This run uses the IHP SG13G2 PDK with a modified .lib file. The gates' delay, capacitance and power values were changed, so the results differ from those of the original IHP SG13G2. The other PDK files (.lef, .gds, wire RC) are unchanged.

$ cat src/rtl/fetch_unit_pkg.sv
// Shared definitions for the instruction fetch front end and the decoder.
package fetch_unit_pkg;

  localparam int unsigned XLEN = 32;

  typedef enum logic [1:0] {
    F_REQ   = 2'd0,
    F_WAIT  = 2'd1,
    F_HOLD  = 2'd2,
    F_FAULT = 2'd3
  } fetch_state_t;

  localparam logic [XLEN-1:0] NOP_INSTR = 32'h0000_0013;

  // Instruction field positions, shared with the decoder
  localparam int unsigned OPCODE_LSB = 0;
  localparam int unsigned OPCODE_W   = 7;
  localparam int unsigned RD_LSB     = 7;
  localparam int unsigned REG_W      = 5;
  localparam int unsigned FUNC3_LSB  = 12;
  localparam int unsigned FUNC3_W    = 3;
  localparam int unsigned RS1_LSB    = 15;
  localparam int unsigned RS2_LSB    = 20;
  localparam int unsigned FUNC7_LSB  = 25;
  localparam int unsigned FUNC7_W    = 7;

  // A fetch address is misaligned when it is not word aligned
  function automatic logic is_misaligned(input logic [XLEN-1:0] addr);
    return addr[1:0] != 2'b00;
  endfunction

endpackage

$ cat src/rtl/fetch_unit.sv
// Instruction fetch front end: PC, instruction register, redirect tracking
// and a single-outstanding-request memory handshake.
module fetch_unit
  import fetch_unit_pkg::*;
#(
  parameter logic [31:0] RESET_PC = 32'h0000_0000
) (
  input  logic                clk,
  input  logic                rst,
  output logic                imem_req_valid,
  input  logic                imem_req_ready,
  output logic [XLEN-1:0]     imem_addr,
  input  logic                imem_rsp_valid,
  input  logic [XLEN-1:0]     imem_rsp_data,
  input  logic                pc_load,
  input  logic [XLEN-1:0]     next_pc,
  output logic [XLEN-1:0]     instr,
  output logic                instr_valid,
  output logic [OPCODE_W-1:0] opcode,
  output logic [FUNC3_W-1:0]  func3,
  output logic [FUNC7_W-1:0]  func7,
  output logic [REG_W-1:0]    rs1,
  output logic [REG_W-1:0]    rs2,
  output logic [REG_W-1:0]    rd,
  output logic [XLEN-1:0]     pc,
  output logic [XLEN-1:0]     pc_plus_4,
  output logic                fetch_stall,
  output logic                instr_misaligned
);

  fetch_state_t    state_q, state_d;
  logic [XLEN-1:0] pc_q, pc_d;
  logic [XLEN-1:0] instr_q, instr_d;
  logic            instr_valid_q, instr_valid_d;
  logic            redir_pend_q, redir_pend_d;
  logic [XLEN-1:0] redir_pc_q, redir_pc_d;

  // A pc_load coinciding with the response counts as an already-pending redirect
  logic            redir_hit;
  logic [XLEN-1:0] redir_tgt;
  assign redir_hit = redir_pend_q | pc_load;
  assign redir_tgt = pc_load ? next_pc : redir_pc_q;

  // FSM state register
  always_ff @(posedge clk) begin
    if (rst) state_q <= F_REQ;
    else     state_q <= state_d;
  end

  // Datapath registers: PC, IR, valid flag and redirect capture
  always_ff @(posedge clk) begin
    if (rst) begin
      pc_q          <= RESET_PC;
      instr_q       <= NOP_INSTR;
      instr_valid_q <= 1'b0;
      redir_pend_q  <= 1'b0;
      redir_pc_q    <= '0;
    end else begin
      pc_q          <= pc_d;
      instr_q       <= instr_d;
      instr_valid_q <= instr_valid_d;
      redir_pend_q  <= redir_pend_d;
      redir_pc_q    <= redir_pc_d;
    end
  end

  // Next-state and datapath update logic
  always_comb begin
    state_d       = state_q;
    pc_d          = pc_q;
    instr_d       = instr_q;
    instr_valid_d = instr_valid_q;
    redir_pend_d  = redir_pend_q;
    redir_pc_d    = redir_pc_q;
    case (state_q)
      F_REQ: begin
        if (pc_load) begin
          redir_pend_d = 1'b1;
          redir_pc_d   = next_pc;
        end
        if (imem_req_ready) state_d = F_WAIT;
      end
      F_WAIT: begin
        if (pc_load) begin
          redir_pend_d = 1'b1;
          redir_pc_d   = next_pc;
        end
        if (imem_rsp_valid) begin
          if (redir_hit) begin
            pc_d         = redir_tgt;
            redir_pend_d = 1'b0;
            state_d      = is_misaligned(redir_tgt) ? F_FAULT : F_REQ;
          end else begin
            instr_d       = imem_rsp_data;
            instr_valid_d = 1'b1;
            state_d       = F_HOLD;
          end
        end
      end
      F_HOLD, F_FAULT: begin
        if (pc_load) begin
          pc_d          = next_pc;
          instr_valid_d = 1'b0;
          state_d       = is_misaligned(next_pc) ? F_FAULT : F_REQ;
        end
      end
      default: state_d = F_REQ;
    endcase
  end

  // State-decoded handshake and status outputs
  always_comb begin
    imem_req_valid   = 1'b0;
    fetch_stall      = 1'b0;
    instr_misaligned = 1'b0;
    case (state_q)
      F_REQ: begin
        imem_req_valid = ~rst;
        fetch_stall    = 1'b1;
      end
      F_WAIT:  fetch_stall      = 1'b1;
      F_FAULT: instr_misaligned = 1'b1;
      default: ;
    endcase
  end

  assign imem_addr   = pc_q;
  assign pc          = pc_q;
  assign pc_plus_4   = pc_q + 32'd4;
  assign instr       = instr_q;
  assign instr_valid = instr_valid_q;

  assign opcode = instr_q[OPCODE_LSB +: OPCODE_W];
  assign rd     = instr_q[RD_LSB     +: REG_W];
  assign func3  = instr_q[FUNC3_LSB  +: FUNC3_W];
  assign rs1    = instr_q[RS1_LSB    +: REG_W];
  assign rs2    = instr_q[RS2_LSB    +: REG_W];
  assign func7  = instr_q[FUNC7_LSB  +: FUNC7_W];

endmodule

$ cat config.mk
export PLATFORM = ihp-sg13g2
export DESIGN_NAME = fetch_unit
export DESIGN_NICKNAME = d
export VERILOG_FILES = /design/src/rtl/fetch_unit_pkg.sv /design/src/rtl/fetch_unit.sv
export SDC_FILE = /design/constraint.sdc
export NUM_CORES = 1
export LEC_CHECK = 0
export BUFFER_PORTS_ARGS = -buffer_cell sg13g2_buf_4
export CORE_MARGIN = 24
export CORE_UTILIZATION = 25
export CTS_BUF_LIST = sg13g2_buf_4 sg13g2_buf_8
export DETAILED_ROUTE_END_ITERATION = 10
export LIB_FILES = /design/modified/sg13g2_stdcell_typ_1p20V_25C.lib
export SYNTH_ARGS = -nofsm -noshare
export SYNTH_HDL_FRONTEND = slang
export SYNTH_SLANG_ARGS = --single-unit
$ cat constraint.sdc
create_clock -name clk -period 1.3 [get_ports clk]
set_clock_uncertainty 0.05 [all_clocks]
set_input_delay 0.065 -clock clk [delete_from_list [all_inputs] [get_ports clk]]
set_output_delay 0.065 -clock clk [all_outputs]
set_load 0.05 [all_outputs]
$ cat ihp-sg13g2_excerpts/config.mk
# Excerpt of ihp-sg13g2/config.mk
# The design's config.mk overrides what is set with ?=.
export DONT_USE_CELLS += \
sg13g2_lgcp_1 \
sg13g2_sighold \
sg13g2_slgcp_1 \
sg13g2_dfrbp_2
export IO_PLACER_V ?= Metal2
export IO_PLACER_H ?= Metal3
export MIN_ROUTING_LAYER    ?= Metal2
export MAX_ROUTING_LAYER    ?= Metal5
$ cat ihp-sg13g2_excerpts/tech.lef
# Excerpt of ihp-sg13g2/lef/sg13g2_tech.lef
LAYER Metal1
  TYPE ROUTING ;
  DIRECTION HORIZONTAL ;
  PITCH 0.42 ;
  WIDTH 0.16 ;
END Metal1
LAYER Metal2
  TYPE ROUTING ;
  DIRECTION VERTICAL ;
  PITCH 0.48 ;
  WIDTH 0.20 ;
END Metal2
LAYER Metal3
  TYPE ROUTING ;
  DIRECTION HORIZONTAL ;
  PITCH 0.42 ;
  WIDTH 0.20 ;
END Metal3
LAYER Metal4
  TYPE ROUTING ;
  DIRECTION VERTICAL ;
  PITCH 0.48 ;
  WIDTH 0.20 ;
END Metal4
LAYER Metal5
  TYPE ROUTING ;
  DIRECTION HORIZONTAL ;
  PITCH 0.42 ;
  WIDTH 0.20 ;
END Metal5
# Excerpt of ihp-sg13g2/lef/sg13g2_stdcell.lef
SITE CoreSite
  CLASS CORE ;
  SIZE 0.48 BY 3.78 ;
END CoreSite
$ cat ihp-sg13g2_excerpts/setRC.tcl
# Excerpt of ihp-sg13g2/setRC.tcl
# kohm/um and pF/um, for estimates until the routed wires are extracted.
set_layer_rc -layer Metal2 -resistance 2.53519E-03 -capacitance 1.69121E-04
set_layer_rc -layer Metal3 -resistance 1.54329E-03 -capacitance 1.82832E-04
set_layer_rc -layer Metal4 -resistance 6.31424E-04 -capacitance 1.66454E-04
set_layer_rc -layer Metal5 -resistance 6.84051E-04 -capacitance 8.57431E-05
set_wire_rc -signal -resistance 2.07259E-03 -capacitance 1.73072E-04
set_wire_rc -clock -resistance 2.48603E-03 -capacitance 1.44812E-04
$ cat ihp-sg13g2_excerpts/modified/cells.lib
/* Modified .lib (not the original IHP SG13G2 values) */
/* An excerpt, not the whole library; the values are the modified ones that the flow read. Cells:
   for some kinds of gate, the type with the most total area after synthesis of the first run. Some
   cells of the worst setup path after layout of the first run are included. Delay tables are given
   for some arcs of that path, cut to the rows and columns near its slews and loads. The other
   tables are samples, cut to their first index points. Other cells, attributes and tables are
   omitted. */
/* /design/modified/sg13g2_stdcell_typ_1p20V_25C.lib (modified) */
library (sg13g2_stdcell_typ_1p20V_25C) {
  delay_model : table_lookup;
  capacitive_load_unit (1,pf);
  leakage_power_unit : "1pW";
  time_unit : "1ns";
  voltage_unit : "1V";
  nom_voltage : 1.2;
  power_lut_template (POWER_7x7ds1) {
    variable_1 : input_transition_time;
    variable_2 : total_output_net_capacitance;
  }
  lu_table_template (TIMING_DELAY_7x7ds1) {
    variable_1 : input_net_transition;
    variable_2 : total_output_net_capacitance;
  }
  power_lut_template (passive_POWER_7x1ds1) {
    variable_1 : input_transition_time;
  }
  cell (sg13g2_a21oi_1) {
    area : 9.072;
    cell_leakage_power : 153.399;
    pin (Y) {
      direction : "output";
      function : "!((A1*A2)+B1)";
      max_capacitance : 0.3;
      timing () {
        related_pin : "A1";
        timing_sense : negative_unate;
        timing_type : combinational;
        cell_rise (TIMING_DELAY_7x7ds1) {
          index_1 ("0.0186, 0.0966");
          index_2 ("0.001, 0.0234, 0.039");
          values ( \
            "0.0670816, 0.255545, 0.384292", \
            "0.103886, 0.301962, 0.431315" \
          );
        }
      }
    }
    pin (A1) {
      direction : "input";
      capacitance : 0.00325503;
      rise_capacitance : 0.00322479;
      fall_capacitance : 0.00328527;
    }
    pin (A2) {
      direction : "input";
      capacitance : 0.00329345;
      rise_capacitance : 0.00334349;
      fall_capacitance : 0.00324341;
    }
    pin (B1) {
      direction : "input";
      capacitance : 0.00310855;
      rise_capacitance : 0.0031847;
      fall_capacitance : 0.00303241;
    }
  }
  cell (sg13g2_and3_1) {
    area : 12.7008;
    cell_leakage_power : 246.392;
    pin (X) {
      direction : "output";
      function : "(A*B*C)";
      max_capacitance : 0.3;
      timing () {
        related_pin : "A";
        timing_sense : positive_unate;
        timing_type : combinational;
        cell_rise (TIMING_DELAY_7x7ds1) {
          index_1 ("0.0186, 0.0966");
          index_2 ("0.001, 0.0234");
          values ( \
            "0.0943954, 0.173783", \
            "0.127785, 0.207709" \
          );
        }
      }
    }
    pin (A) {
      direction : "input";
      capacitance : 0.00233286;
      rise_capacitance : 0.00232631;
      fall_capacitance : 0.0023394;
    }
    pin (B) {
      direction : "input";
      capacitance : 0.00231326;
      rise_capacitance : 0.00235201;
      fall_capacitance : 0.00227451;
    }
    pin (C) {
      direction : "input";
      capacitance : 0.00232068;
      rise_capacitance : 0.00237048;
      fall_capacitance : 0.00227088;
    }
  }
  cell (sg13g2_buf_1) {
    area : 7.2576;
    cell_leakage_power : 252.626;
    pin (X) {
      direction : "output";
      function : "A";
      max_capacitance : 0.3;
      timing () {
        related_pin : "A";
        timing_sense : positive_unate;
        timing_type : combinational;
        cell_fall (TIMING_DELAY_7x7ds1) {
          index_1 ("0.0186, 0.0966, 0.174");
          index_2 ("0.001, 0.0234");
          values ( \
            "0.0542792, 0.111128", \
            "0.0880457, 0.1464", \
            "0.108584, 0.168368" \
          );
        }
      }
      internal_power () {
        related_pin : "A";
        rise_power (POWER_7x7ds1) {
          index_1 ("0.0186, 0.0966, 0.174");
          index_2 ("0.001, 0.0234");
          values ( \
            "0.00554299, 0.00594069", \
            "0.00527976, 0.00560574", \
            "0.00531661, 0.00555574" \
          );
        }
      }
    }
    pin (A) {
      direction : "input";
      capacitance : 0.00221812;
      rise_capacitance : 0.00224688;
      fall_capacitance : 0.00218937;
    }
  }
  cell (sg13g2_dfrbpq_1) {
    area : 48.9888;
    cell_leakage_power : 1077.19;
    pin (Q) {
      direction : "output";
      function : "IQ";
      max_capacitance : 0.3;
    }
    pin (CLK) {
      direction : "input";
      capacitance : 0.00310204;
      rise_capacitance : 0.00332567;
      fall_capacitance : 0.00284114;
      internal_power () {
        rise_power (passive_POWER_7x1ds1) {
          index_1 ("0.0186, 0.0966, 0.174");
          values ( \
            "0.00938978, 0.00906142, 0.00908386" \
          );
        }
      }
    }
    pin (D) {
      direction : "input";
      capacitance : 0.00158997;
      rise_capacitance : 0.00157867;
      fall_capacitance : 0.00160129;
    }
    pin (RESET_B) {
      direction : "input";
      capacitance : 0.00569706;
      rise_capacitance : 0.00570818;
      fall_capacitance : 0.00568779;
    }
    ff (IQ,IQN) {
      clear : "RESET_B'";
      clocked_on : "CLK";
      next_state : "D";
    }
  }
  cell (sg13g2_dfrbpq_2) {
    area : 50.8032;
    pin (Q) {
      direction : "output";
      function : "IQ";
      max_capacitance : 0.6;
      timing () {
        related_pin : "CLK";
        timing_sense : non_unate;
        timing_type : rising_edge;
        cell_rise (TIMING_DELAY_7x7ds1) {
          index_1 ("0.0186, 0.0966");
          index_2 ("0.001, 0.0468");
          values ( \
            "0.133983, 0.191396", \
            "0.164022, 0.221428" \
          );
        }
      }
    }
    pin (CLK) {
      direction : "input";
      capacitance : 0.00311255;
      rise_capacitance : 0.00333656;
      fall_capacitance : 0.0028512;
    }
    pin (D) {
      direction : "input";
      capacitance : 0.00159407;
      rise_capacitance : 0.00158293;
      fall_capacitance : 0.00160523;
    }
    pin (RESET_B) {
      direction : "input";
      capacitance : 0.00574641;
      rise_capacitance : 0.00575801;
      fall_capacitance : 0.00573674;
    }
    ff (IQ,IQN) {
      clear : "RESET_B'";
      clocked_on : "CLK";
      next_state : "D";
    }
  }
  cell (sg13g2_inv_1) {
    area : 5.4432;
    cell_leakage_power : 153.098;
    pin (Y) {
      direction : "output";
      function : "!(A)";
      max_capacitance : 0.3;
      timing () {
        related_pin : "A";
        timing_sense : negative_unate;
        timing_type : combinational;
        cell_rise (TIMING_DELAY_7x7ds1) {
          index_1 ("0.0186, 0.0966");
          index_2 ("0.001, 0.0234");
          values ( \
            "0.0205647, 0.0848969", \
            "0.0398334, 0.127379" \
          );
        }
      }
    }
    pin (A) {
      direction : "input";
      capacitance : 0.00344094;
      rise_capacitance : 0.00350304;
      fall_capacitance : 0.00337885;
    }
  }
  cell (sg13g2_mux2_1) {
    area : 18.144;
    cell_leakage_power : 561.653;
    pin (X) {
      direction : "output";
      function : "(!S*A0)+(S*A1)";
      max_capacitance : 0.3;
      timing () {
        related_pin : "A0";
        timing_sense : positive_unate;
        timing_type : combinational;
        cell_rise (TIMING_DELAY_7x7ds1) {
          index_1 ("0.0186, 0.0966");
          index_2 ("0.001, 0.0234, 0.039");
          values ( \
            "0.0606548, 0.114873, 0.148953", \
            "0.08792, 0.142394, 0.176548" \
          );
        }
      }
    }
    pin (A0) {
      direction : "input";
      capacitance : 0.00241908;
      rise_capacitance : 0.00245602;
      fall_capacitance : 0.00238213;
    }
    pin (A1) {
      direction : "input";
      capacitance : 0.00250961;
      rise_capacitance : 0.0025464;
      fall_capacitance : 0.00247282;
    }
    pin (S) {
      direction : "input";
      capacitance : 0.00439377;
      rise_capacitance : 0.00443403;
      fall_capacitance : 0.00435351;
    }
  }
  cell (sg13g2_nand2_1) {
    area : 7.2576;
    cell_leakage_power : 209.614;
    pin (Y) {
      direction : "output";
      function : "!(A*B)";
      max_capacitance : 0.3;
      internal_power () {
        related_pin : "B";
        rise_power (POWER_7x7ds1) {
          index_1 ("0.0186, 0.0966");
          index_2 ("0.001, 0.0234, 0.039");
          values ( \
            "0.00197569, 0.00212513, 0.00210013", \
            "0.00182118, 0.00198725, 0.00199251" \
          );
        }
      }
    }
    pin (A) {
      direction : "input";
      capacitance : 0.00251076;
      rise_capacitance : 0.00254705;
      fall_capacitance : 0.00247447;
    }
    pin (B) {
      direction : "input";
      capacitance : 0.00259096;
      rise_capacitance : 0.00269355;
      fall_capacitance : 0.00248837;
    }
  }
  cell (sg13g2_nand3_1) {
    area : 9.072;
    pin (Y) {
      direction : "output";
      function : "!(A*B*C)";
      max_capacitance : 0.3;
      timing () {
        related_pin : "C";
        timing_sense : negative_unate;
        timing_type : combinational;
        cell_fall (TIMING_DELAY_7x7ds1) {
          index_1 ("0.0186, 0.0966");
          index_2 ("0.001, 0.0234, 0.039");
          values ( \
            "0.0691528, 0.232941, 0.345386", \
            "0.1003, 0.270753, 0.383801" \
          );
        }
      }
    }
    pin (A) {
      direction : "input";
      capacitance : 0.0025054;
      rise_capacitance : 0.00253669;
      fall_capacitance : 0.00247411;
    }
    pin (B) {
      direction : "input";
      capacitance : 0.00261826;
      rise_capacitance : 0.00270997;
      fall_capacitance : 0.00252654;
    }
    pin (C) {
      direction : "input";
      capacitance : 0.00259188;
      rise_capacitance : 0.00269722;
      fall_capacitance : 0.00248654;
    }
  }
  cell (sg13g2_nor2_1) {
    area : 7.2576;
    cell_leakage_power : 119.41;
    pin (Y) {
      direction : "output";
      function : "!(A+B)";
      max_capacitance : 0.3;
    }
    pin (A) {
      direction : "input";
      capacitance : 0.00352719;
      rise_capacitance : 0.00349413;
      fall_capacitance : 0.00356025;
    }
    pin (B) {
      direction : "input";
      capacitance : 0.00338611;
      rise_capacitance : 0.00347161;
      fall_capacitance : 0.00330059;
    }
  }
  cell (sg13g2_nor4_2) {
    area : 21.7728;
    pin (Y) {
      direction : "output";
      function : "!(A+B+C+D)";
      max_capacitance : 0.6;
      timing () {
        related_pin : "C";
        timing_sense : negative_unate;
        timing_type : combinational;
        cell_rise (TIMING_DELAY_7x7ds1) {
          index_1 ("0.0186, 0.0966");
          index_2 ("0.001, 0.0468");
          values ( \
            "0.0768513, 0.307865", \
            "0.0967386, 0.329808" \
          );
        }
      }
    }
    pin (A) {
      direction : "input";
      capacitance : 0.0066803;
      rise_capacitance : 0.00660313;
      fall_capacitance : 0.00675746;
    }
    pin (B) {
      direction : "input";
      capacitance : 0.00663191;
      rise_capacitance : 0.00661178;
      fall_capacitance : 0.00665202;
    }
    pin (C) {
      direction : "input";
      capacitance : 0.00657959;
      rise_capacitance : 0.00661217;
      fall_capacitance : 0.00654701;
    }
    pin (D) {
      direction : "input";
      capacitance : 0.00641941;
      rise_capacitance : 0.00663367;
      fall_capacitance : 0.00620514;
    }
  }
  cell (sg13g2_o21ai_1) {
    area : 9.072;
    cell_leakage_power : 329.264;
    pin (Y) {
      direction : "output";
      function : "!((A1+A2)*B1)";
      max_capacitance : 0.3;
      timing () {
        related_pin : "A1";
        timing_sense : negative_unate;
        timing_type : combinational;
        cell_rise (TIMING_DELAY_7x7ds1) {
          index_1 ("0.0186, 0.0966");
          index_2 ("0.001, 0.0234, 0.039");
          values ( \
            "0.0528048, 0.176665, 0.261477", \
            "0.0753252, 0.202265, 0.287301" \
          );
        }
      }
    }
    pin (A1) {
      direction : "input";
      capacitance : 0.00323669;
      rise_capacitance : 0.00332561;
      fall_capacitance : 0.00314776;
    }
    pin (A2) {
      direction : "input";
      capacitance : 0.00320698;
      rise_capacitance : 0.00338644;
      fall_capacitance : 0.00302751;
    }
    pin (B1) {
      direction : "input";
      capacitance : 0.00308124;
      rise_capacitance : 0.00316764;
      fall_capacitance : 0.00299485;
    }
  }
  cell (sg13g2_or2_1) {
    area : 9.072;
    cell_leakage_power : 305.621;
    pin (X) {
      direction : "output";
      function : "(A+B)";
      max_capacitance : 0.3;
      timing () {
        related_pin : "A";
        timing_sense : positive_unate;
        timing_type : combinational;
        cell_rise (TIMING_DELAY_7x7ds1) {
          index_1 ("0.0186, 0.0966, 0.174");
          index_2 ("0.001, 0.0234");
          values ( \
            "0.0682037, 0.148033", \
            "0.113172, 0.193634", \
            "0.142171, 0.223685" \
          );
        }
      }
    }
    pin (A) {
      direction : "input";
      capacitance : 0.00227125;
      rise_capacitance : 0.00226256;
      fall_capacitance : 0.00227993;
    }
    pin (B) {
      direction : "input";
      capacitance : 0.00211335;
      rise_capacitance : 0.00216104;
      fall_capacitance : 0.00206565;
    }
  }
  cell (sg13g2_tiehi) {
    area : 7.2576;
    cell_leakage_power : 144.585;
    pin (L_HI) {
      direction : "output";
      function : "1";
    }
  }
  cell (sg13g2_xnor2_1) {
    area : 14.5152;
    cell_leakage_power : 364.214;
    pin (Y) {
      direction : "output";
      function : "!(A^B)";
      max_capacitance : 0.3;
      timing () {
        related_pin : "B";
        timing_sense : non_unate;
        timing_type : combinational;
        cell_rise (TIMING_DELAY_7x7ds1) {
          index_1 ("0.0966, 0.174");
          index_2 ("0.001, 0.0234");
          values ( \
            "0.0920357, 0.263792", \
            "0.113688, 0.305606" \
          );
        }
      }
    }
    pin (A) {
      direction : "input";
      capacitance : 0.00607153;
      rise_capacitance : 0.00610738;
      fall_capacitance : 0.00603569;
    }
    pin (B) {
      direction : "input";
      capacitance : 0.00549537;
      rise_capacitance : 0.00551838;
      fall_capacitance : 0.00547237;
    }
  }
}
(results with the modified .lib)
# Yosys cells after proc, flatten, opt, wreduce, memory -nomap -nowiden
# Cells that the tools add are included.
# totals
in_bits,69
register_bits,100
elab_cells,52
output_inout_bits,164
# classes
eq_ne,8
mux,23
n_addsub,1
n_bitwise,3
n_reduce_logical,11
# ops
operator,count
32-bit 2-to-1 mux,4
32-bit one-hot mux with 2 select lines,1
"32-bit by 3-bit adder with 32-bit output, second input constant",1
2-bit 2-to-1 mux,6
"2-bit != test, second input constant",5
1-bit 2-to-1 mux,9
4-bit AND reduction,2
2-bit nonzero test,4
2-bit one-hot mux with 3 select lines,1
3-bit AND reduction,2
"2-bit == test, second input constant",2
1-bit one-hot mux with 2 select lines,2
2-bit OR reduction,2
"2-bit by 1-bit == test with 1-bit output, second input constant",1
2-bit logical NOT,1
1-bit NOT,2
1-bit OR,1

# Longest topological paths before layout
# Gate-level depths: netlist of the first run.
# logic_depth
word_depth,6
mapped_depth,8
ltp_nobuf,4

# Worst setup path after synthesis of the first run
# OpenSTA, ideal clock, no wires.
# synth_timing
path_kind,register to output
from,reg pc_q[2] (netlist: imem_addr[2])
to,out pc_plus_4[26]
arrival_ns,1.533
n_path_buf,4
stages_incl_launch_ff,9
t_required_ns,1.185
setup_slack_ns,-0.348
cell_sequence,dfrbpq_1 -> buf_4 -> and4_1 -> buf_2 -> and2_1 -> buf_2 -> buf_8 -> nand4_1 -> xnor2_1
# synth_via
elab_chain_len,1
# synth_lines
element,line_no,text
from (decl),fetch_unit.sv:32,"logic [XLEN-1:0] pc_q, pc_d;"
from (signal assigned),fetch_unit.sv:59,pc_q <= pc_d;
32-bit by 3-bit adder with 32-bit output,fetch_unit.sv:129,assign pc_plus_4 = pc_q + 32'd4;
to (decl),fetch_unit.sv:26,"output logic [XLEN-1:0] pc_plus_4,"
# No other way between the ends.

# Final worst setup path of the first run
# layout_timing
from,reg pc_q[17] (netlist: imem_addr[17])
to,out pc_plus_4[19]
# The elaborated chain is that of the path after synthesis.

# The excerpt's cells in the synthesized netlist of the first run
# synth_cells_by_type
cell,count,total_area_um2
dfrbpq_1,100,4898.9
nand2_1,134,972.5
buf_1,92,667.7
mux2_1,35,635.0
a21oi_1,65,589.7
nor2_1,69,500.8
xnor2_1,21,304.8
nand3_1,10,90.7
o21ai_1,8,72.6
and3_1,5,63.5
or2_1,5,45.4
nor4_2,2,43.5
inv_1,7,38.1
tiehi,1,7.3
types not in the excerpt (14),93,992.5
total,647,9923.0

# Cell delays on the worst setup path of the routed design of the first run
# With extracted wires. A load is pins plus wire; the timer also models wire resistance, so a delay can differ from the table's value at that load.
# layout_launch
path_kind,register to output
launch_clock_arrival_ns,0.2466
# layout_arcs
cell,arc,edge_in_out,wire_delay_in_ns,input_transition_ns,output_load_pF,arc_delay_ns,out_arrival_ns
dfrbpq_2,CLK to Q,rise to rise,0.0000,0.0385,0.0103,0.1533,0.3999
nand3_1,C to Y,rise to fall,0.0001,0.0282,0.0090,0.1321,0.5321
buf_1,A to X,fall to fall,0.0001,0.1157,0.0084,0.1125,0.6447
nor4_2,C to Y,fall to rise,0.0001,0.0385,0.0128,0.1418,0.7865
buf_8,A to X,rise to rise,0.0001,0.1379,0.0303,0.1220,0.9086
nand3_1,B to Y,rise to fall,0.0002,0.0341,0.0083,0.1250,1.0338
xnor2_1,B to Y,fall to rise,0.0001,0.1350,0.0119,0.1911,1.2250
buf_4,A to X,rise to rise,0.0002,0.1661,0.0596,0.1934,1.4186
# layout_path_end
arrival_ns,1.4208
t_required_ns,1.1850
setup_slack_ns,-0.2358

(results with the modified .lib)
==> run summary, run 1 <==
run status -> finished, violations left
failing checks -> max-fanout violations, negative setup slack
fmax -> 651 MHz
initial antenna violation count -> 0
largest area contributor in the netlist -> dfrbpq_1
CP startpoint kind -> flop
crit end category -> primary output
Area Growth Syn to Fin -> 59.4%
CP max FO -> 8
Clock power frac -> 23.5%
dpl hpwl -> 23.1 mm
Period minus WS final -> 1.54 ns
Main synth FF type -> dfrbpq_1
final slew viol count -> 0
routed vias/inst -> 4.92
maximum clock path buffer count -> 2
largest cells by area after synthesis -> dfrbpq_1 (49%), nand2_1 (9.8%), buf_1 (6.7%)
sw frac -> 29.3%
Final nets -> 1133
final core utilization -> 40.4%
Power Total -> 7.84 mW
Hold Crit Class -> in -> reg
register area -> 4930 sq um
required time of the worst setup path -> 1.19 ns
largest family of logic cells by synthesized area -> simple AND/OR/NAND/NOR gates
RSZ-0062 raised after global routing -> true
power share of the combinational group -> 27.1%
final antenna diode count -> 0
vias in the first global route -> 5861
Post-Syn Instances -> 647
H-Tree Level Count -> 4
IO Count -> 233
Yosys top cell area share -> 49.4%
Netlist cell types -> 28
die height -> 247 um
YS warnings -> 1
P_leak -> 3870 nW
core area -> 39200 sq um
GR Overflow Total -> 0
n_taps -> 0
Antenna Nets Post-Route -> 0
cell-internal power -> 5.54 mW
starting density of the core -> 25.3%
first-pass detailed-route iteration total -> 4
xor and xnor fraction of the mapped netlist area -> 4.24%
Clock Latency Late Sink -> 0.25 ns
peak supply drop -> 19700 uV
DRC viols -> 0
worst slew pin tran -> 0.210 ns
DR iter-0 viols -> 171
footprint of the multi-input gates -> 4140 sq um
Tot GR Track Use -> 6.29%
synthesized cell area -> 9920 sq um
die area -> 61100 sq um
die width -> 247 um
Port-buffer cells -> 232
Compound-Gate Fraction of Synth Area -> 7.24%
GP Congestion -> 0.595
max-fanout violation count -> 1
Reg clk slew, reported paths -> 0.04 ns
final worst setup slack -> -0.236 ns
simple-gate share of the synthesized area -> 23.1%
final WL -> 28.9 mm
synthesized area per cell -> 15.3 sq um
Filler Cells Inserted -> 2434
CP Class -> reg -> out
max-cap violations -> 0
CTS root buf -> buf_8
Critical Path AT -> 1.42 ns
TritonCTS clock tree -> done
fin crit share -> 118%
Avg WL per Cell -> 26.9 um
Final Hold Vio Count -> 0
hold path startpoint -> imem_rsp_data[4]
Flop pwr share -> 49.4%
first-pass GRT wire length -> 43.3 mm
commonest cells in the synthesized netlist -> nand2_1 (134), dfrbpq_1 (100), buf_1 (92)
num rows -> 52
Final setup viols -> 25
Worst Setup SP -> imem_addr[17]
Sink Count -> 100
largest net degree at the start of global routing -> 17
pwr/cell area -> 496 nW/um^2
Rel. slew slack -> 91.6%
count leader, synth -> nand2_1
share of cells above drive strength 1 -> 29.3%
Net Sw Power -> 2.30 mW
register area share after synthesis -> 49.4%
total CTS buffers -> 17
mux cell area share after synthesis -> 6.40%
R2R Path Start -> state_q[1]
Seq cells post-synth -> 100
Vias -> 5304
[placed cells by master, fill, tap and decap left out, types with 10 or more instances in the layout]
master and instances:
nand3_1 10, mux2_1 35, buf_8 28, buf_4 235, a21oi_1 65, nor3_1 35, buf_1 83, tiehi 100
buf_2 20, inv_1 22, xnor2_1 21, dlygate4sd3_1 64, nand2_1 128, nor2_1 68, dfrbpq_2 16, dfrbpq_1 84
[final timing paths]
check	end	cells past startpoint	slack (ns)
worst min-delay path	instr[4]	3	0.02
worst min register to register	instr_valid	2	0.23
worst max-delay path	pc_plus_4[19]	7	-0.24
worst max register to register	imem_addr[30]	6	0.14
[routing by layer]
layer   routed length (um)  GRT usage, %
Metal2               14500          14.2
Metal3               14200          11.1
Metal4                 263        0.0917
Metal5                   0             0
[logic make-up (layout without fill, tap and decap cells)]
family | count (synthesis) | after routing
other | 1 | 100
and+or+nand+nor | 284 | 284
AOI/OAI and AO/OA | 77 | 77
buffers and inverters | 121 | 452
DFF | 100 | 100
xor gates and xnor gates | 29 | 29
muxes | 35 | 35
[power groups by stage]
stage	Combinational [mW]	Sequential (mW)	Clock, mW
2_1_floorplan	0.970	4.15	0
3_3_place_gp	2.00	3.91	0
3_5_place_dp	2.00	3.91	0
4_1_cts	2.15	3.87	1.90
5_1_grt	2.29	3.89	2.01
6_report	2.12	3.87	1.84
[worst max-delay path, stage by stage (launching register included)]
cell and delay, ns:
dfrbpq_2 0.15, nand3_1 0.13, buf_1 0.11, nor4_2 0.14, buf_8 0.12, nand3_1 0.13, xnor2_1 0.19, buf_4 0.19
[layout make-up]
type                            count  area share (%)
Timing Repair Buffer              413            34.8
Sequential cell                   100            31.2
Tie cell                          100            4.59
Multi-Input combinational cell    425            26.2
Clock buffer                       17            2.54
Inverter                            7           0.241
Clock inverter                     15           0.516
[registers in the layout, indices dropped and copies added, names as in the netlist]
| signal | cells |
|---|---|
| redir_pc_q | 32 |
| instr | 32 |
| state_q | 2 |
| imem_addr | 32 |
| redir_pend_q | 1 |
| instr_valid | 1 |
[stage by stage]
step	area (sq um)	setup TNS, ns	instances	hold slack [ns]	worst slack (ns)
3_5_place_dp	14000	-0.0671	963	0.216	-0.0317
4_1_cts	15700	-4.05	1074	0.00643	-0.220
3_3_place_gp	14000	0	963	0.209	0.0112
2_1_floorplan	10700	-3.41	746	0.143	-0.222
5_1_grt	15800	-6.48	1077	0.00617	-0.380
6_report	15800	-3.65	1077	0.0186	-0.236
[what timing repair did]
action	4_1_cts	5_1_grt
setup buffers	15	4
hold buffers	64	0
hold endpoints to repair	70	0
pin swaps	23	17
endpoints found under the setup margin	25	26
resized for setup	13	12
No activity file was read; power rests on OpenSTA's default activity.
==> inputs of run 2 (changes only) <==
- CELL_PAD_IN_SITES_DETAIL_PLACEMENT: default -> 1
- CELL_PAD_IN_SITES_GLOBAL_PLACEMENT: default -> 1
- PLACE_DENSITY_LB_ADDON: default -> 0.1
(results with the modified .lib)
==> run summary, run 2 (synthesized netlist as in run 1, its figures left out) <==
crit end category -> primary output
Final Hold Vio Count -> 0
Final TNS setup -> -4.63 ns
sw frac -> 29.4%
num rows -> 52
fin crit share -> 124%
core area -> 39200 sq um
vias in the first global route -> 5973
Hold Crit Class -> in -> reg
R2R depth -> 6
final slew viol count -> 0
Net Sw Power -> 2.32 mW
max-cap violations -> 0
starting density of the core -> 25.3%
CP startpoint kind -> flop
Placed Area -> 14000 sq um
Period minus WS final -> 1.61 ns
CP max FO -> 6
Tot GR Track Use -> 6.63%
most frequent cells in the layout -> buf_4 (236), nand2_1 (129), tiehi (100)
Antenna Nets Post-Route -> 0
failing checks -> max-fanout violations, negative setup slack
die width -> 247 um
slowest CP cell -> nor4_2
IO Count -> 233
pwr/cell area -> 499 nW/um^2
Finished Cell Area -> 15800 sq um
GP Congestion -> 0.581
final WL -> 30.7 mm
routed vias/inst -> 4.98
first-pass GRT wire length -> 45.5 mm
Worst Setup SP -> imem_addr[17]
Area Growth Syn to Fin -> 59.0%
H-Tree Level Count -> 4
GR Overflow Total -> 0
total CTS buffers -> 17
Clock power frac -> 23.3%
CTS root buf -> buf_8
DRC viols -> 0
max-fanout violation count -> 1
crit-path cells -> nand3_1, nor4_2, buf_2, nand4_1, xnor2_1, buf_4
commonest non-fill, non-tap cell in the layout -> buf_4
Sink Count -> 100
P_leak -> 3650 nW
share of cells above drive strength 1 -> 29.9%
first-pass detailed-route iteration total -> 4
largest net degree at the start of global routing -> 17
Flop pwr share -> 49.3%
flop2flop setup slack -> 0.11 ns
hold path startpoint -> imem_req_ready
Final setup viols -> 25
cell-internal power -> 5.54 mW
die area -> 61100 sq um
maximum clock path buffer count -> 2
n_taps -> 0
CP Class -> reg -> out
Critical Path AT -> 1.50 ns
Rel. slew slack -> 92.1%
run status -> finished, violations left
Hold EP -> state_q[1]
Reg clk slew, reported paths -> 0.04 ns
Avg WL per Cell -> 28.6 um
RSZ-0062 raised after global routing -> true
final worst setup slack -> -0.312 ns
required time of the worst setup path -> 1.19 ns
TritonCTS clock tree -> done
crit-path max cell delay -> 0.21 ns
Vias -> 5337
initial antenna violation count -> 0
final antenna diode count -> 0
Worst Hold Depth -> 5
dpl hpwl -> 25.4 mm
peak supply drop -> 8370 uV
die height -> 247 um
power share of the combinational group -> 27.4%
Port-buffer cells -> 232
reg2reg end -> imem_addr[27]
fmax -> 620 MHz
worst slew pin tran -> 0.198 ns
R2R Path Start -> state_q[1]
Final nets -> 1128
DR iter-0 viols -> 284
Clock Latency Late Sink -> 0.24 ns
run 2: cell count changes in the layout (fill, tap and decap cells not counted), sizes merged:
cell and change:
dlygate4sd3 +1, buf -6
run 2: power groups by stage:
| stage | combinational (mW) | clock, mW | sequential, mW |
|---|---|---|---|
| 6_report | 2.15 | 1.83 | 3.88 |
| 5_1_grt | 2.31 | 2.02 | 3.90 |
| 4_1_cts | 2.18 | 1.91 | 3.88 |
| 3_5_place_dp | 2.05 | 0 | 3.92 |
| 3_3_place_gp | 2.04 | 0 | 3.91 |
| 2_1_floorplan | 0.970 | 0 | 4.15 |
run 2: metrics by stage:
stage | hold WS [ns] | total power, mW | cells | util (%) | worst slack, ns
2_1_floorplan | 0.143 | 5.12 | 746 | - | -0.222
3_3_place_gp | 0.212 | 5.95 | 964 | 35.8 | -0.0346
3_5_place_dp | 0.218 | 5.97 | 964 | 35.8 | -0.109
4_1_cts | 0.0153 | 7.97 | 1071 | 40.1 | -0.316
5_1_grt | 0.0265 | 8.23 | 1072 | 40.3 | -0.429
6_report | 0.0431 | 7.86 | 1072 | 40.3 | -0.312
run 2: how the worst max path moves through the flow:
stage | to | slack, ns | cells past startpoint
2_1_floorplan | pc_plus_4[26] | -0.22 | 8
3_3_place_gp | pc_plus_4[30] | -0.03 | 7
3_5_place_dp | pc_plus_4[23] | -0.11 | 6
4_1_cts | pc_plus_4[30] | -0.32 | 7
5_1_grt | pc_plus_4[23] | -0.43 | 6
6_report | pc_plus_4[23] | -0.31 | 6
run 2: layout make-up:
type	count	area, sq um
clock inverters	15	81.6
fillers	2768	23400
flip-flops and latches	100	4930
inverters	7	38.1
repair buffers	408	5460
multi-input cells	425	4140
tie cells	100	726
clock buffers	17	401
run 2: worst max-delay path: cells and delay by family, from the launching register on:
| family | cells | cell delay [ns] |
|---|---|---|
| xor gates and xnor gates | 1 | 0.18 |
| DFF | 1 | 0.15 |
| buffers and inverters | 2 | 0.34 |
| and+or+nand+nor | 3 | 0.58 |
run 2: what timing repair did:
item                       CTS  global route
pin swaps                   26             9
setup endpoints to repair   25            39
setup buffers               12             3
resized for setup           13            11
hold endpoints to repair    65             0
hold buffers                65             0
run 2: metal layers:
metal | routed length, um | part of all wire, % | track usage, %
Metal3 | 13800 | 45 | 10.7
Metal2 | 16700 | 54 | 16.4
Metal4 | 232 | 0.76 | 0.0565
Metal5 | 0 | 0 | 0
==> inputs of run 3 (changes only) <==
- TNS_END_PERCENT: default -> 10
- clock period: 1.3 -> 1.43 ns (I/O delays scaled with it)
(results with the modified .lib)
==> run summary, run 3 (synthesized netlist as in run 1, its figures left out) <==
Final nets -> 1113
max-cap violations -> 0
vias in the first global route -> 6013
slowest CP cell -> and4_2
Port-buffer cells -> 232
Finished Cell Area -> 15500 sq um
DR iter-0 viols -> 158
Tot GR Track Use -> 6.62%
Clock power frac -> 23.5%
GP Congestion -> 0.574
Rel. slew slack -> 85.9%
core area -> 39200 sq um
H-Tree Level Count -> 4
fmax -> 648 MHz
pre-CTS WS -> 0.0259 ns
hold path startpoint -> imem_req_ready
Sink Count -> 100
final antenna diode count -> 0
commonest non-fill, non-tap cell in the layout -> buf_4
DRC viols -> 0
Final TNS setup -> -1.12 ns
max-fanout violation count -> 1
largest net degree at the start of global routing -> 17
die area -> 61100 sq um
failing checks -> max-fanout violations, negative setup slack
die width -> 247 um
starting density of the core -> 25.3%
routed vias/inst -> 5.03
crit-path cells -> and4_2, and2_2, buf_8, nand4_1, xnor2_1, buf_4
first-pass GRT wire length -> 45.5 mm
Final setup viols -> 17
IO Count -> 233
Area Growth Syn to Fin -> 56.6%
Placed Area -> 13800 sq um
RSZ-0062 raised after global routing -> true
total CTS buffers -> 17
crit end category -> primary output
crit-path leading delay family -> simple AND/OR/NAND/NOR gates
final WL -> 30.2 mm
power share of the combinational group -> 27.1%
dpl hpwl -> 24.9 mm
Vias -> 5320
fin crit share -> 108%
CP startpoint kind -> flop
Flop pwr share -> 49.4%
CTS root buf -> buf_8
CP max FO -> 8
CP Class -> reg -> out
Final Hold Vio Count -> 0
crit-path max cell delay -> 0.23 ns
Buf/Inv on CP -> 2
n_taps -> 0
Clock Latency Late Sink -> 0.25 ns
Worst Setup SP -> imem_addr[2]
final worst setup slack -> -0.112 ns
R2R Path Start -> state_q[1]
required time of the worst setup path -> 1.31 ns
cell-internal power -> 5.03 mW
Critical Path AT -> 1.42 ns
first-pass detailed-route iteration total -> 4
Period minus WS final -> 1.54 ns
Avg WL per Cell -> 28.5 um
Reg clk slew, reported paths -> 0.04 ns
Net Sw Power -> 2.10 mW
initial antenna violation count -> 0
most frequent cells in the layout -> buf_4 (237), nand2_1 (132), tiehi (100)
num rows -> 52
P_leak -> 3670 nW
run status -> finished, violations left
GR Overflow Total -> 0
share of cells above drive strength 1 -> 28.9%
die height -> 247 um
worst slew pin tran -> 0.354 ns
Antenna Nets Post-Route -> 0
maximum clock path buffer count -> 2
TritonCTS clock tree -> done
peak supply drop -> 6630 uV
Hold Crit Class -> in -> reg
sw frac -> 29.4%
pwr/cell area -> 459 nW/um^2
final slew viol count -> 0
## run 3: power groups by stage
stage,combinational (mW),sequential (mW),clock [mW]
6_report,1.94,3.52,1.68
3_5_place_dp,1.84,3.57,0
4_1_cts,1.96,3.53,1.75
3_3_place_gp,1.83,3.56,0
5_1_grt,2.09,3.54,1.87
2_1_floorplan,0.882,3.77,0
## run 3: repair_timing
item                       in CTS  in global routing
hold endpoints to repair       64                  0
gates cloned                    0                  0
gates resized for setup         9                  6
hold buffers                   65                  0
setup buffers                   6                  6
setup endpoints to repair      25                 33
pin swaps                      15                 11
## run 3: area by class of cell
| cell class | instances | area (sq um) |
|---|---|---|
| Timing Repair Buffer | 393 | 5260 |
| Multi-Input combinational cell | 425 | 4100 |
| Tie cell | 100 | 726 |
| Clock inverter | 15 | 81.6 |
| Inverter | 7 | 39.9 |
| Sequential cell | 100 | 4930 |
| Clock buffer | 17 | 401 |
| Fill cell | 2787 | 23600 |
## run 3: worst paths after layout
kind / cells past startpoint / endpoint / slack, ns
setup / recovery: 6 / pc_plus_4[22] / -0.11
hold / removal: 5 / state_q[1] / 0.06
setup reg to reg: 6 / state_q[0] / 0.10
hold reg to reg: 2 / imem_addr[9] / 0.23
## run 3: worst reg2reg max path, stage by stage, from the launching register on
cell,delay (ns)
dfrbpq_1,0.15
buf_1,0.15
nor2_1,0.15
buf_2,0.20
and4_1,0.22
o21ai_1,0.07
a221oi_1,0.21
## run 3: through the flow
step	total power [mW]	util [%]	cells	hold slack [ns]
floorplan	4.65	-	746	0.150
global placement	5.39	35.4	948	0.212
detailed placement	5.41	35.4	948	0.213
CTS	7.24	39.5	1051	0.0289
global route	7.49	39.7	1057	0.0621
finish	7.14	39.7	1057	0.0573
## run 3: per-layer routing
layer / vias to the layer above / wire [um] / GRT usage, %
Metal1: 2846 / - / -
Metal2: 2432 / 16000 / 16.0
Metal3: 40 / 14000 / 11.0
Metal4: 2 / 155 / 0
Metal5: - / 3 / 0
